==> config.mk <==
export PLATFORM = asap7
export DESIGN_NAME = tap_addr_gen_flat
export DESIGN_NICKNAME = d
export VERILOG_FILES = /design/src/rtl/tap_addr_gen_if.sv /design/src/rtl/tap_addr_gen.sv /design/src/flat_wrapper.sv
export SDC_FILE = /design/constraint.sdc
export NUM_CORES = 1
export LEC_CHECK = 0
export BUFFER_PORTS_ARGS = -buffer_cell BUFx4_ASAP7_75t_R
export CORE_UTILIZATION = 55
export CORNER = TC
export CTS_BUF_LIST = BUFx4_ASAP7_75t_R
export CTS_CLUSTER_SIZE = 28
export DETAILED_ROUTE_END_ITERATION = 16
export PLACE_DENSITY = 0.78
export SLEW_MARGIN = 5
export SYNTH_ARGS = -nofsm -noshare
export SYNTH_HDL_FRONTEND = slang
export SYNTH_SLANG_ARGS = --single-unit
==> constraint.sdc <==
# times in ps, capacitances in fF
create_clock -name clk -period 530 [get_ports clk]
set_input_delay 26.5 -clock clk [delete_from_list [all_inputs] [get_ports clk]]
set_output_delay 26.5 -clock clk [all_outputs]
set_load 2 [all_outputs]
==> src/rtl/tap_addr_gen_if.sv <==
// Instruction-field and tap-address bus between the fetch stage / MAC and the
// tap address generator.
interface tap_addr_gen_if #(
    parameter int DAWIDTH  = 12,
    parameter int VIDWIDTH = 5
);
    logic                start;
    logic                hold;
    logic [DAWIDTH-1:0]  data_lptr;
    logic [DAWIDTH-1:0]  data_uptr;
    logic [DAWIDTH-1:0]  data_head;
    logic [DAWIDTH-1:0]  coef_ptr;
    logic [VIDWIDTH-1:0] vector_id;

    logic                rd_en;
    logic [DAWIDTH-1:0]  data_addr;
    logic [DAWIDTH-1:0]  coef_addr;
    logic                acc_clr;
    logic                acc_last;
    logic [VIDWIDTH-1:0] vid_out;
    logic                busy;
    logic                done;
    logic                err;

    modport master (
        output start, hold, data_lptr, data_uptr, data_head, coef_ptr, vector_id,
        input  rd_en, data_addr, coef_addr, acc_clr, acc_last, vid_out, busy, done, err
    );

    modport slave (
        input  start, hold, data_lptr, data_uptr, data_head, coef_ptr, vector_id,
        output rd_en, data_addr, coef_addr, acc_clr, acc_last, vid_out, busy, done, err
    );
endinterface

==> src/rtl/tap_addr_gen.sv <==
// Tap address generator: walks one descending, segment-wrapping data address and
// one ascending coefficient address per cycle for a single MAC vector.
module tap_addr_gen #(
    parameter int DAWIDTH  = 12,
    parameter int VIDWIDTH = 5
) (
    input logic           clk,
    input logic           rst,
    tap_addr_gen_if.slave bus
);
    localparam int CW = DAWIDTH + 1;

    typedef enum logic [1:0] {S_IDLE, S_RUN, S_DONE} state_t;

    state_t              state, state_nx;
    logic [DAWIDTH-1:0]  lptr_q, lptr_nx;
    logic [DAWIDTH-1:0]  uptr_q, uptr_nx;
    logic [DAWIDTH-1:0]  daddr_q, daddr_nx;
    logic [DAWIDTH-1:0]  caddr_q, caddr_nx;
    logic [CW-1:0]       remain_q, remain_nx;
    logic [VIDWIDTH-1:0] vid_q, vid_nx;
    logic                rd_en_q, rd_en_nx;
    logic                clr_q, clr_nx;
    logic                last_q, last_nx;
    logic                busy_q, busy_nx;
    logic                done_q, done_nx;
    logic                err_q, err_nx;
    logic                start_ok;

    assign start_ok = (bus.data_lptr <= bus.data_uptr) &&
                      (bus.data_head >= bus.data_lptr) &&
                      (bus.data_head <= bus.data_uptr);

    // NOTE: sequential state uses non-blocking assignments only.
    always_ff @(posedge clk or negedge rst) begin
        if (!rst) state <= S_IDLE;
        else      state <= state_nx;
    end

    always_comb begin
        // NOTE: every next value defaults to the held value first, so no latch can form.
        state_nx  = state;
        lptr_nx   = lptr_q;
        uptr_nx   = uptr_q;
        daddr_nx  = daddr_q;
        caddr_nx  = caddr_q;
        remain_nx = remain_q;
        vid_nx    = vid_q;
        rd_en_nx  = rd_en_q;
        clr_nx    = clr_q;
        last_nx   = last_q;
        busy_nx   = busy_q;
        done_nx   = done_q;
        err_nx    = err_q;

        if (!bus.hold) begin
            done_nx = 1'b0;
            err_nx  = 1'b0;
            case (state)
                S_IDLE: begin
                    if (bus.start) begin
                        if (start_ok) begin
                            lptr_nx   = bus.data_lptr;
                            uptr_nx   = bus.data_uptr;
                            daddr_nx  = bus.data_head;
                            caddr_nx  = bus.coef_ptr;
                            vid_nx    = bus.vector_id;
                            remain_nx = {1'b0, bus.data_uptr} - {1'b0, bus.data_lptr} + CW'(1);
                            rd_en_nx  = 1'b1;
                            clr_nx    = 1'b1;
                            last_nx   = (bus.data_lptr == bus.data_uptr);
                            busy_nx   = 1'b1;
                            state_nx  = S_RUN;
                        end else begin
                            err_nx = 1'b1;
                        end
                    end
                end
                S_RUN: begin
                    if (remain_q == CW'(1)) begin
                        rd_en_nx = 1'b0;
                        clr_nx   = 1'b0;
                        last_nx  = 1'b0;
                        done_nx  = 1'b1;
                        state_nx = S_DONE;
                    end else begin
                        // Data walks backwards from the newest sample, wrapping at the lower bound.
                        daddr_nx  = (daddr_q == lptr_q) ? uptr_q : daddr_q - DAWIDTH'(1);
                        caddr_nx  = caddr_q + DAWIDTH'(1);
                        remain_nx = remain_q - CW'(1);
                        clr_nx    = 1'b0;
                        last_nx   = (remain_q == CW'(2));
                    end
                end
                S_DONE: begin
                    busy_nx  = 1'b0;
                    state_nx = S_IDLE;
                end
                default: state_nx = S_IDLE;
            endcase
        end
    end

    always_ff @(posedge clk or negedge rst) begin
        if (!rst) begin
            lptr_q   <= '0;
            uptr_q   <= '0;
            daddr_q  <= '0;
            caddr_q  <= '0;
            remain_q <= '0;
            vid_q    <= '0;
            rd_en_q  <= 1'b0;
            clr_q    <= 1'b0;
            last_q   <= 1'b0;
            busy_q   <= 1'b0;
            done_q   <= 1'b0;
            err_q    <= 1'b0;
        end else begin
            lptr_q   <= lptr_nx;
            uptr_q   <= uptr_nx;
            daddr_q  <= daddr_nx;
            caddr_q  <= caddr_nx;
            remain_q <= remain_nx;
            vid_q    <= vid_nx;
            rd_en_q  <= rd_en_nx;
            clr_q    <= clr_nx;
            last_q   <= last_nx;
            busy_q   <= busy_nx;
            done_q   <= done_nx;
            err_q    <= err_nx;
        end
    end

    assign bus.rd_en     = rd_en_q;
    assign bus.data_addr = daddr_q;
    assign bus.coef_addr = caddr_q;
    assign bus.acc_clr   = clr_q;
    assign bus.acc_last  = last_q;
    assign bus.vid_out   = vid_q;
    assign bus.busy      = busy_q;
    assign bus.done      = done_q;
    assign bus.err       = err_q;
endmodule

==> src/flat_wrapper.sv <==
// flat-port wrapper written by rule: the top's interface ports become plain ports
module tap_addr_gen_flat 
#(
    parameter int DAWIDTH  = 12,
    parameter int VIDWIDTH = 5
)
  (clk, rst, bus_start, bus_hold, bus_data_lptr, bus_data_uptr, bus_data_head, bus_coef_ptr, bus_vector_id, bus_rd_en, bus_data_addr, bus_coef_addr, bus_acc_clr, bus_acc_last, bus_vid_out, bus_busy, bus_done, bus_err);
  tap_addr_gen_if #(.DAWIDTH(DAWIDTH), .VIDWIDTH(VIDWIDTH)) bus_i ();
  input logic clk;
  input logic rst;
  input wire logic [$bits(bus_i.start)-1:0] bus_start;
  input wire logic [$bits(bus_i.hold)-1:0] bus_hold;
  input wire logic [$bits(bus_i.data_lptr)-1:0] bus_data_lptr;
  input wire logic [$bits(bus_i.data_uptr)-1:0] bus_data_uptr;
  input wire logic [$bits(bus_i.data_head)-1:0] bus_data_head;
  input wire logic [$bits(bus_i.coef_ptr)-1:0] bus_coef_ptr;
  input wire logic [$bits(bus_i.vector_id)-1:0] bus_vector_id;
  output wire logic [$bits(bus_i.rd_en)-1:0] bus_rd_en;
  output wire logic [$bits(bus_i.data_addr)-1:0] bus_data_addr;
  output wire logic [$bits(bus_i.coef_addr)-1:0] bus_coef_addr;
  output wire logic [$bits(bus_i.acc_clr)-1:0] bus_acc_clr;
  output wire logic [$bits(bus_i.acc_last)-1:0] bus_acc_last;
  output wire logic [$bits(bus_i.vid_out)-1:0] bus_vid_out;
  output wire logic [$bits(bus_i.busy)-1:0] bus_busy;
  output wire logic [$bits(bus_i.done)-1:0] bus_done;
  output wire logic [$bits(bus_i.err)-1:0] bus_err;
  assign bus_i.start = bus_start;
  assign bus_i.hold = bus_hold;
  assign bus_i.data_lptr = bus_data_lptr;
  assign bus_i.data_uptr = bus_data_uptr;
  assign bus_i.data_head = bus_data_head;
  assign bus_i.coef_ptr = bus_coef_ptr;
  assign bus_i.vector_id = bus_vector_id;
  assign bus_rd_en = bus_i.rd_en;
  assign bus_data_addr = bus_i.data_addr;
  assign bus_coef_addr = bus_i.coef_addr;
  assign bus_acc_clr = bus_i.acc_clr;
  assign bus_acc_last = bus_i.acc_last;
  assign bus_vid_out = bus_i.vid_out;
  assign bus_busy = bus_i.busy;
  assign bus_done = bus_i.done;
  assign bus_err = bus_i.err;
  tap_addr_gen #(.DAWIDTH(DAWIDTH), .VIDWIDTH(VIDWIDTH)) u_core (.clk(clk), .rst(rst), .bus(bus_i));
endmodule
==> impl_metrics.yaml, run 1 <==
detailed_routing:
  wirelength_mm: 1.87
  vias_per_cell: 7.23
  m4WireLength_um: 210
  first_pass_iters: 4
  routedWlPerCell_um: 2.02
  vias: 6671
  wl_m2_um: 692
  post-route-drc-count: 0
  drtIter0Drc: 149
  ant_nets: 0
  dr_wl_m3_um: 909
cells_and_area:
  nNetsFinal: 887
  n_antenna_cell: 0
  fillers: 791
  final_common_cell: "BUFx4"
  area_delta_synth_final_pct: 20.5
  layout_common_cells: "BUFx4, INVx1, DFFASRHQNx1, TIEHIx1, AO21x1"
  post_route_cells_drive_above_1_share_pct: 41.9
cts:
  post_cts_resized: 0
  cts.sinks: 74
  cts_root_buf: "BUFx4"
  clock_tree.buffer_depth: 2
  holdBufCountCts: 36
  cts.clk_slew.worst_paths_ps: 25
  clk_latency_ps: 64
  cts_setup_buffers: 0
  cts-buffers-inserted: 9
  cts_tree: "built"
  cts_max_level: 3
run:
  cap_violations: 0
floorplanning:
  rows: 45
  die_w_um: 14.4
  die_y_um: 14.4
  initial_utilization_pct: 56.4
  core-area_sq_um: 150
  die_area_sq_um: 208
  pin_count: 92
sta:
  fin_skew_ps: 4.30
  tightest_slew_ps: 201
  period_share_pct: 86.6
  fin_crit_ps: 459
  setup_viol: 0
  slew_headroom_pct: 37.2
  hold_violations: 0
  rsz0062_at_grt: "false"
  fin_ws_ps: 71.3
  fmax_ghz: 2.18
  final_max_slew_viol_count: 0
  tns_ps: 0
setup_path:
  cp_data_required_time_ps: 589
  worst_setup_path_start_kind: "register"
  critPathLaunch: "u_core.bus.data_addr[3]"
  critPathMaxFanout: 20
  worstSetupPathType: "register to register"
  cp-end-kind: "register"
  cp_cell_sequence: "XOR2x2 > OR4x1 > OR5x1 > OR5x1 > BUFx3 > AND2x2 > INVx1 > AO21x1 > AOI21x1 > AO21x1"
  rr_startpoint: "u_core.bus.data_addr[3]"
  crit_arrival_ps: 518
  cp_slowest_cell: "OR5x1"
  cp_slowest_stage_delay_ps: 105
power:
  p_leak_nw: 73.7
  ir_worst_vdd_mv: 3.30
  pwr_density_cell_mw_per_mm2: 9990
synth:
  netlist-cell-type-count: 41
  yosys_warnings: 1
  synth_top_area_cell: "DFFASRHQNx1"
  synth_area_sq_um: 84.7
  syn_area_per_cell_sq_um: 0.132
  yosys-top-cells-area: "DFFASRHQNx1, OA21x2, AO21x1"
  yosysTopAreaCellShare_pct: 33.1
  syn_inst: 640
  ys_ff_latch: 74
  yosysSeqAreaShare_pct: 33.1
global_routing:
  first_global_vias: 6081
  grt_max_degree: 75
  grt_first_pass_wirelength_mm: 3.00
  track_usage_pct: 11.0
  overflow: 0
worst_hold_path:
  worst_hold_path_type: "primary input to asynchronous set/reset pin"
placement:
  dp_slack_ps: 27.8
  port_buffers: 91
  gp_congestion: 0.587
  hpwl_mm: 1.40
status:
  status: "finished clean"
[report_power, final]
| group | internal (mW) | switching, mW | leakage, nW |
|---|---|---|---|
| logic | 0.319 | 0.240 | 58.7 |
| registers | 0.276 | 0.0859 | 13.4 |
| clock network | 0.0378 | 0.0606 | 1.63 |
| total | 0.633 | 0.387 | 73.7 |
[critical path: cells and delay by family (launching register included)]
family          cells  cell delay [ps]
xor+xnor            1               36
buf+inv             2               64
simple gates        4              213
compound gates      3               55
flops               1               82
[routing by layer]
metal / GRT usage, % / share of wire, % / vias up
M7: 0 / 0 / -
M6: 0 / 0 / 0
M5: 2.80 / 2.8 / 0
M4: 2.50 / 11 / 61
M3: 21.7 / 49 / 450
M2: 26.9 / 37 / 3659
M1: - / - / 2501
[state kept, by name, indices dropped and copies added, names as in the netlist]
name,count
u_core.bus.acc_clr,1
u_core.bus.acc_last,1
u_core.bus.busy,1
u_core.bus.coef_addr,12
u_core.bus.data_addr,12
u_core.bus.done,1
u_core.bus.err,1
u_core.bus.rd_en,1
u_core.bus.vid_out,5
u_core.lptr_q,12
u_core.remain_q,13
u_core.state,2
u_core.uptr_q,12
[area by class of cell]
class | instances | area [sq um] | area share, %
Multi-Input combinational cell | 449 | 50.1 | 49.1
Sequential cell | 74 | 28.1 | 27.5
Timing Repair Buffer | 137 | 12.9 | 12.7
Inverter | 83 | 3.65 | 3.57
Tie cell | 74 | 3.24 | 3.17
Tap cell | 90 | 2.62 | 2.57
Clock buffer | 10 | 1.02 | 1.00
Clock inverter | 6 | 0.423 | 0.414
[cells by family after synthesis]
logic type,count (synthesis),synth area share [%]
adder cells (fa/ha/maj),13,2.19
AND/OR/NAND/NOR,162,17.5
flip-flops,74,33.1
buffers and inverters,116,7.66
XOR/XNOR,58,11.1
AO/OA/AOI/OAI,216,28.5
other,1,0.0517
[cells in the mapped netlist]
library cell,instances
AND2x2,28
AND3x1,14
AND4x1,11
AND5x1,5
AO211x2,1
AO21x1,62
AO221x1,4
AO22x1,3
AO32x1,8
AOI211x1,2
AOI21x1,9
AOI221x1,1
AOI22x1,11
BUFx2,21
BUFx3,7
BUFx4f,1
BUFx6f,4
DFFASRHQNx1,74
FAx1,2
INVx1,82
INVx2,1
MAJx2,11
NAND2x1,54
NAND3x1,2
NOR2x1,16
OA211x2,28
OA21x2,58
OA221x2,1
OA22x2,1
OA31x2,4
OA33x2,1
OAI21x1,16
OAI22x1,6
OR2x2,8
OR3x1,16
OR4x1,5
OR5x1,3
TIEHIx1,1
XNOR2x1,4
XNOR2x2,30
XOR2x2,24
[stage by stage]
step | utilization, % | power (mW) | hold slack [ps] | std cells | cell area [sq um]
2_1_floorplan | - | 0.796 | 5.34 | 713 | 87.9
3_3_place_gp | 65.2 | 0.910 | 57.0 | 870 | 97.9
3_5_place_dp | 65.2 | 0.918 | 57.4 | 870 | 97.9
4_1_cts | 67.9 | 1.02 | 0.562 | 922 | 102
5_1_grt | 67.9 | 1.06 | 1.45 | 923 | 102
6_report | 67.9 | 1.02 | 1.73 | 923 | 102
[final timing paths]
kind,to,depth (start not counted),slack [ps]
max,u_core.bus.data_addr[11],10,71
min in group clk,u_core.bus.coef_addr[0],4,4
min,u_core.bus.coef_addr[5],2,2
max reg2reg,u_core.bus.data_addr[11],10,71
max in group asynchronous,u_core.uptr_q[7],2,469
min reg2reg,u_core.bus.rd_en,1,57
(Power assumes the default switching activity.)
==> inputs of run 2 (changes only) <==
--- a/config.mk
+++ b/config.mk
@@ -11,6 +11,7 @@
 export CTS_BUF_LIST = BUFx4_ASAP7_75t_R
 export CTS_CLUSTER_SIZE = 28
 export DETAILED_ROUTE_END_ITERATION = 16
+export GPL_TIMING_DRIVEN = 0
 export PLACE_DENSITY = 0.78
 export SLEW_MARGIN = 5
 export SYNTH_ARGS = -nofsm -noshare
==> run 2 against run 1 <==
  * The flow now finishes with violations (hold timing)
  * Maximum frequency shrank 2.0%
  * Wire length increased by 11%
  * Utilization grew 1.4 points
  * Non-clock buffer count is 26 higher
  * Sequential share of layout area down 0.57 points
  * First-iteration DRC count rose by 11%
  * Worst hold slack worse by 2.8 ps
  * Combinational power up 3.8%
  * Worst setup slack worse by 9.5 ps
  * Register-to-register slack better by 37 ps
  * Critical path type is now primary input to register
==> impl_metrics.yaml, run 2 (synthesis results as in run 1) <==
detailed_routing:
  ant_nets: 0
  drtIter0Drc: 166
  wirelength_mm: 2.08
  first_pass_iters: 4
  post-route-drc-count: 0
  vias: 6921
  routedWlPerCell_um: 2.19
  vias_per_cell: 7.29
placement:
  dp_cells: 891
  hpwl_mm: 1.58
  port_buffers: 88
  gp_congestion: 0.571
  placed_cell_area_sq_um: 99.5
cts:
  holdBufCountCts: 36
  cts_root_buf: "BUFx4"
  clock_tree.buffer_depth: 2
  clk_latency_ps: 65
  cts_tree: "built"
  cts_max_level: 3
  cts.clk_slew.worst_paths_ps: 24
  cts_setup_buffers: 0
  cts-buffers-inserted: 9
  post_cts_resized: 0
  cts.sinks: 74
power:
  p_switching_mw: 0.400
  p_clk_share_pct: 9.5
  seqPwrFrac_pct: 34.5
  combPwrFrac_pct: 55.9
  switching_share_pct: 38.6
  p_leak_nw: 76.4
  pwr_density_cell_mw_per_mm2: 9960
  p_int_mw: 0.638
  ir_worst_vdd_mv: 2.66
sta:
  rsz0062_at_grt: "false"
  fmax_ghz: 2.14
  tightest_slew_ps: 205
  tns_ps: 0
  final_max_slew_viol_count: 0
  hold_slack_ps: -1.07
  fin_crit_ps: 468
  hold_violations: 2
  period_share_pct: 88.3
  slew_headroom_pct: 35.9
  setup_viol: 0
  fin_skew_ps: 4.32
cells_and_area:
  largest_reg_flops: 13
  post_route_cells_drive_above_1_share_pct: 43.7
  nNetsFinal: 913
  n_antenna_cell: 0
  top_register: "u_core.remain_q"
  area_delta_synth_final_pct: 23.1
  fin_area_sq_um: 104
  layout_common_cells: "BUFx4, INVx1, DFFASRHQNx1, TIEHIx1, BUFx2"
  fillers: 787
  final_common_cell: "BUFx4"
  instances_no_fill: 949
  fin_util_pct: 69.4
worst_hold_path:
  worst_hold_path_type: "primary input to asynchronous set/reset pin"
setup_path:
  crit_arrival_ps: 513
  cp_cell_sequence: "BUFx2 > BUFx4 > XNOR2x2 > OR3x1 > FAx1 > OA211x2 > AO32x1 > AO32x1 > OR2x2 > OA31x2 > AO211x2 > AND3x1 > OR4x1 > AND5x1"
  reg2reg_to: "u_core.bus.data_addr[10]"
  ff2ff_setup_slack_ps: 108
  cp_slowest_cell: "FAx1"
  rr_startpoint: "u_core.bus.data_addr[11]"
  cp_data_required_time_ps: 575
  reg2reg_depth: 10
  critPathMaxFanout: 5
  worstSetupPathType: "primary input to register"
  cp-end-kind: "register"
  cpMostUsedCell: "AO32x1"
  worst_setup_path_start_kind: "primary input"
  cp_slowest_stage_delay_ps: 54
floorplanning:
  pin_count: 92
  core-area_sq_um: 150
  die_w_um: 14.4
  rows: 45
  initial_utilization_pct: 56.4
  die_y_um: 14.4
  die_area_sq_um: 208
global_routing:
  first_global_vias: 6377
  grt_first_pass_wirelength_mm: 3.23
  overflow: 0
  track_usage_pct: 12.2
  grt_max_degree: 75
run:
  cap_violations: 0
status:
  status: "finished, violations left"
  violations: "hold timing"
run 2: cell count changes in the layout (fill, tap and decap cells not counted), sizes merged:
cell,change
BUF,+25
CKINVDC,+1
run 2: metrics by stage:
step | total power [mW] | setup slack (ps)
4_1_cts | 1.03 | 68.0
2_1_floorplan | 0.796 | 74.1
3_5_place_dp | 0.934 | 14.3
6_report | 1.04 | 61.7
3_3_place_gp | 0.924 | 23.8
5_1_grt | 1.07 | 58.1
run 2: critical path: cells and delay by family:
family	cells	cell delay, ps
buffers and inverters	2	39
xor gates and xnor gates	1	41
and+or+nand+nor	5	160
adders and majority gates	1	54
AOI/OAI and AO/OA	5	188
run 2: layout make-up:
cell class	instances	area (sq um)	area share, %
Multi-Input combinational cell	449	50.1	48.1
Inverter	83	3.65	3.50
Clock inverter	7	0.744	0.714
Clock buffer	9	0.919	0.881
Tap cell	90	2.62	2.52
Timing Repair Buffer	130	12.0	11.6
Sequential cell	74	28.1	26.9
Tie cell	74	3.24	3.11
Buffer	33	2.84	2.73
run 2: metal layers:
| metal | part of all wire [%] | vias up | track usage (%) | wire, um |
|---|---|---|---|---|
| M1 | - | 2552 | - | - |
| M6 | 0 | 0 | 0 | 0 |
| M5 | 2.7 | 0 | 3.32 | 57 |
| M2 | 36 | 3720 | 29.3 | 744 |
| M7 | 0 | - | 0 | 0 |
| M4 | 13 | 57 | 2.52 | 267 |
| M3 | 48 | 592 | 24.4 | 1010 |
run 2: worst max-delay path by stage:
stage	from	endpoint	slack, ps	cells after the start
4_1_cts	bus_data_uptr[1]	u_core.remain_q[11]	68	14
2_1_floorplan	bus_data_lptr[1]	u_core.remain_q[11]	74	12
3_3_place_gp	bus_data_lptr[1]	u_core.remain_q[11]	24	13
5_1_grt	bus_data_uptr[1]	u_core.remain_q[11]	58	14
3_5_place_dp	bus_data_lptr[1]	u_core.remain_q[11]	14	13
6_report	bus_data_lptr[1]	u_core.remain_q[11]	62	14
run 2: power groups by stage:
stage / Combinational (mW) / Clock [mW] / Sequential (mW)
2_1_floorplan: 0.446 / 0 / 0.350
3_3_place_gp: 0.564 / 0 / 0.360
3_5_place_dp: 0.571 / 0 / 0.362
4_1_cts: 0.578 / 0.0994 / 0.357
5_1_grt: 0.604 / 0.105 / 0.364
6_report: 0.580 / 0.0988 / 0.358
==> inputs of run 3 (changes only) <==
==> constraint.sdc (replaced) <==
# times in ps, capacitances in fF
create_clock -name clk -period 530 [get_ports clk]
set_input_delay 53 -clock clk [delete_from_list [all_inputs] [get_ports clk]]
set_output_delay 53 -clock clk [all_outputs]
set_load 2 [all_outputs]
==> run 3 against run 2 <==
  * Global-route usage decreased by 0.20 points
  * Combinational power down 0.9%
  * Register-to-register slack about the same
  * The run now ends clean
  * Critical path depth shrank 1
  * Maximum frequency is 2.3% lower
  * Critical endpoint unchanged
  * Critical path type unchanged
  * Power fell by 0.56%
  * Die area is the same
  * Highest routed layer unchanged
  * Largest cell class unchanged
==> impl_metrics.yaml, run 3 (synthesis results as in run 1) <==
status:
  status: "finished clean"
sta:
  fmax_ghz: 2.09
  rsz0062_at_grt: "false"
  final_max_slew_viol_count: 0
  setup_viol: 0
  fin_crit_ps: 479
  period_share_pct: 90.4
  fin_skew_ps: 4.37
  hold_violations: 0
  slew_headroom_pct: 36.6
  hold_slack_ps: 9.31
  tightest_slew_ps: 203
power:
  p_leak_nw: 73.6
  p_clk_share_pct: 9.6
  pwr_density_cell_mw_per_mm2: 10200
  total_power_mw: 1.03
  ir_worst_vdd_mv: 2.46
  p_switching_mw: 0.398
  seqPwrFrac_pct: 34.7
  switching_share_pct: 38.6
  p_int_mw: 0.634
  combPwrFrac_pct: 55.7
setup_path:
  worst_setup_path_start_kind: "primary input"
  cp_cell_sequence: "BUFx4 > XNOR2x2 > OR3x1 > FAx1 > OA211x2 > AO32x1 > AO32x1 > OR2x2 > OA31x2 > AO211x2 > AND3x1 > OR4x1 > AND5x1"
  reg2reg_depth: 10
  crit_arrival_ps: 524
  cp_slowest_cell: "FAx1"
  rr_startpoint: "u_core.bus.data_addr[11]"
  cp-end-kind: "register"
  cp_slowest_stage_delay_ps: 55
  reg2reg_to: "u_core.bus.data_addr[10]"
  worstSetupPathType: "primary input to register"
  critPathMaxFanout: 5
  cp_data_required_time_ps: 575
  cpMostUsedCell: "AO32x1"
  ff2ff_setup_slack_ps: 108
  critPathLaunch: "bus_data_lptr[1]"
  worstSetupEndpoint: "u_core.remain_q[11]"
cts:
  holdBufCountCts: 0
  cts.sinks: 74
  cts_max_level: 3
  cts-buffers-inserted: 9
  clock_tree.buffer_depth: 2
  cts.clk_slew.worst_paths_ps: 26
  post_cts_resized: 0
  cts_tree: "built"
  cts_setup_buffers: 0
  cts_root_buf: "BUFx4"
  clk_latency_ps: 65
floorplanning:
  die_w_um: 14.4
  pin_count: 92
  die_area_sq_um: 208
  core-area_sq_um: 150
  rows: 45
  die_y_um: 14.4
  initial_utilization_pct: 56.4
global_routing:
  grt_first_pass_wirelength_mm: 3.17
  track_usage_pct: 12.0
  grt_use_m3_pct: 23.7
  m4_usage_pct: 2.63
  grt_max_degree: 75
  grt-busiest-layer: "M2"
  overflow: 0
  first_global_vias: 6232
  m2_usage_pct: 29.0
cells_and_area:
  fillers: 829
  final_common_cell: "BUFx4"
  top_register: "u_core.remain_q"
  post_route_cells_drive_above_1_share_pct: 40.8
  n_antenna_cell: 0
  largest_reg_flops: 13
  layout_common_cells: "BUFx4, INVx1, DFFASRHQNx1, TIEHIx1, AO21x1"
  area_delta_synth_final_pct: 19.4
  nNetsFinal: 871
placement:
  hpwl_mm: 1.58
  port_buffers: 88
  gp_congestion: 0.571
detailed_routing:
  wirelength_mm: 2.03
  drtIter0Drc: 127
  routedWlPerCell_um: 2.24
  post-route-drc-count: 0
  vias_per_cell: 7.43
  m4WireLength_um: 275
  wl_m2_um: 722
  dr_wl_m3_um: 980
  ant_nets: 0
  first_pass_iters: 4
  vias: 6742
worst_hold_path:
  worst_hold_path_type: "primary input to register"
run:
  cap_violations: 0
run 3: cell types whose count changed in the layout (fill, tap and decap cells not counted), sizes merged:
cell,delta
BUF,-42
run 3: worst max-delay path, delay by kind of cell:
family,cells,cell delay [ps]
AOI/OAI and AO/OA,5,188
xor gates and xnor gates,1,41
adders and majority gates,1,55
buffers and inverters,1,23
and+or+nand+nor,5,160
run 3: metrics by stage:
stage / utilization (%) / instances / cell area, sq um / TNS, ps / setup slack (ps)
after floorplan: - / 713 / 87.9 / 0 / 47.6
after global placement: 66.2 / 891 / 99.5 / -2.67 / -2.67
after detailed placement: 66.2 / 891 / 99.5 / -12.2 / -12.2
after CTS: 67.3 / 907 / 101 / 0 / 57.5
after global routing: 67.3 / 907 / 101 / 0 / 48.7
final: 67.3 / 907 / 101 / 0 / 50.9
run 3: cell type report:
class,instances,area [sq um],share of cell area (%)
buffer,33,2.84,2.81
clock buffer,9,0.919,0.908
clock inverter,7,0.744,0.735
inverter,83,3.65,3.60
multi-input combinational,449,50.1,49.5
sequential,74,28.1,27.7
tap,90,2.62,2.59
tie,74,3.24,3.20
timing repair buffer,88,8.98,8.88
run 3: worst min path at each step:
stage                       start                 end  slack (ps)  cells past startpoint
2_1_floorplan                 rst  u_core.bus.acc_clr          32                      0
3_3_place_gp   u_core.remain_q[7]  u_core.remain_q[7]          57                      1
3_5_place_dp   u_core.remain_q[7]  u_core.remain_q[7]          57                      1
4_1_cts          bus_data_uptr[6]    u_core.uptr_q[6]           8                      2
5_1_grt          bus_data_uptr[6]    u_core.uptr_q[6]           4                      2
6_report         bus_data_uptr[6]    u_core.uptr_q[6]           9                      2
run 3: power groups by stage:
stage,combinational [mW],sequential [mW],clock (mW)
3_3_place_gp,0.564,0.360,0
6_report,0.575,0.358,0.0987
3_5_place_dp,0.571,0.362,0
4_1_cts,0.574,0.357,0.0994
5_1_grt,0.599,0.364,0.105
2_1_floorplan,0.446,0.350,0
run 3: per-layer routing:
| metal | up-vias | part of all wire (%) |
|---|---|---|
| M3 | 595 | 48 |
| M1 | 2468 | - |
| M2 | 3620 | 35 |
| M5 | 0 | 2.7 |
| M7 | - | 0 |
| M4 | 59 | 14 |
| M6 | 0 | 0 |
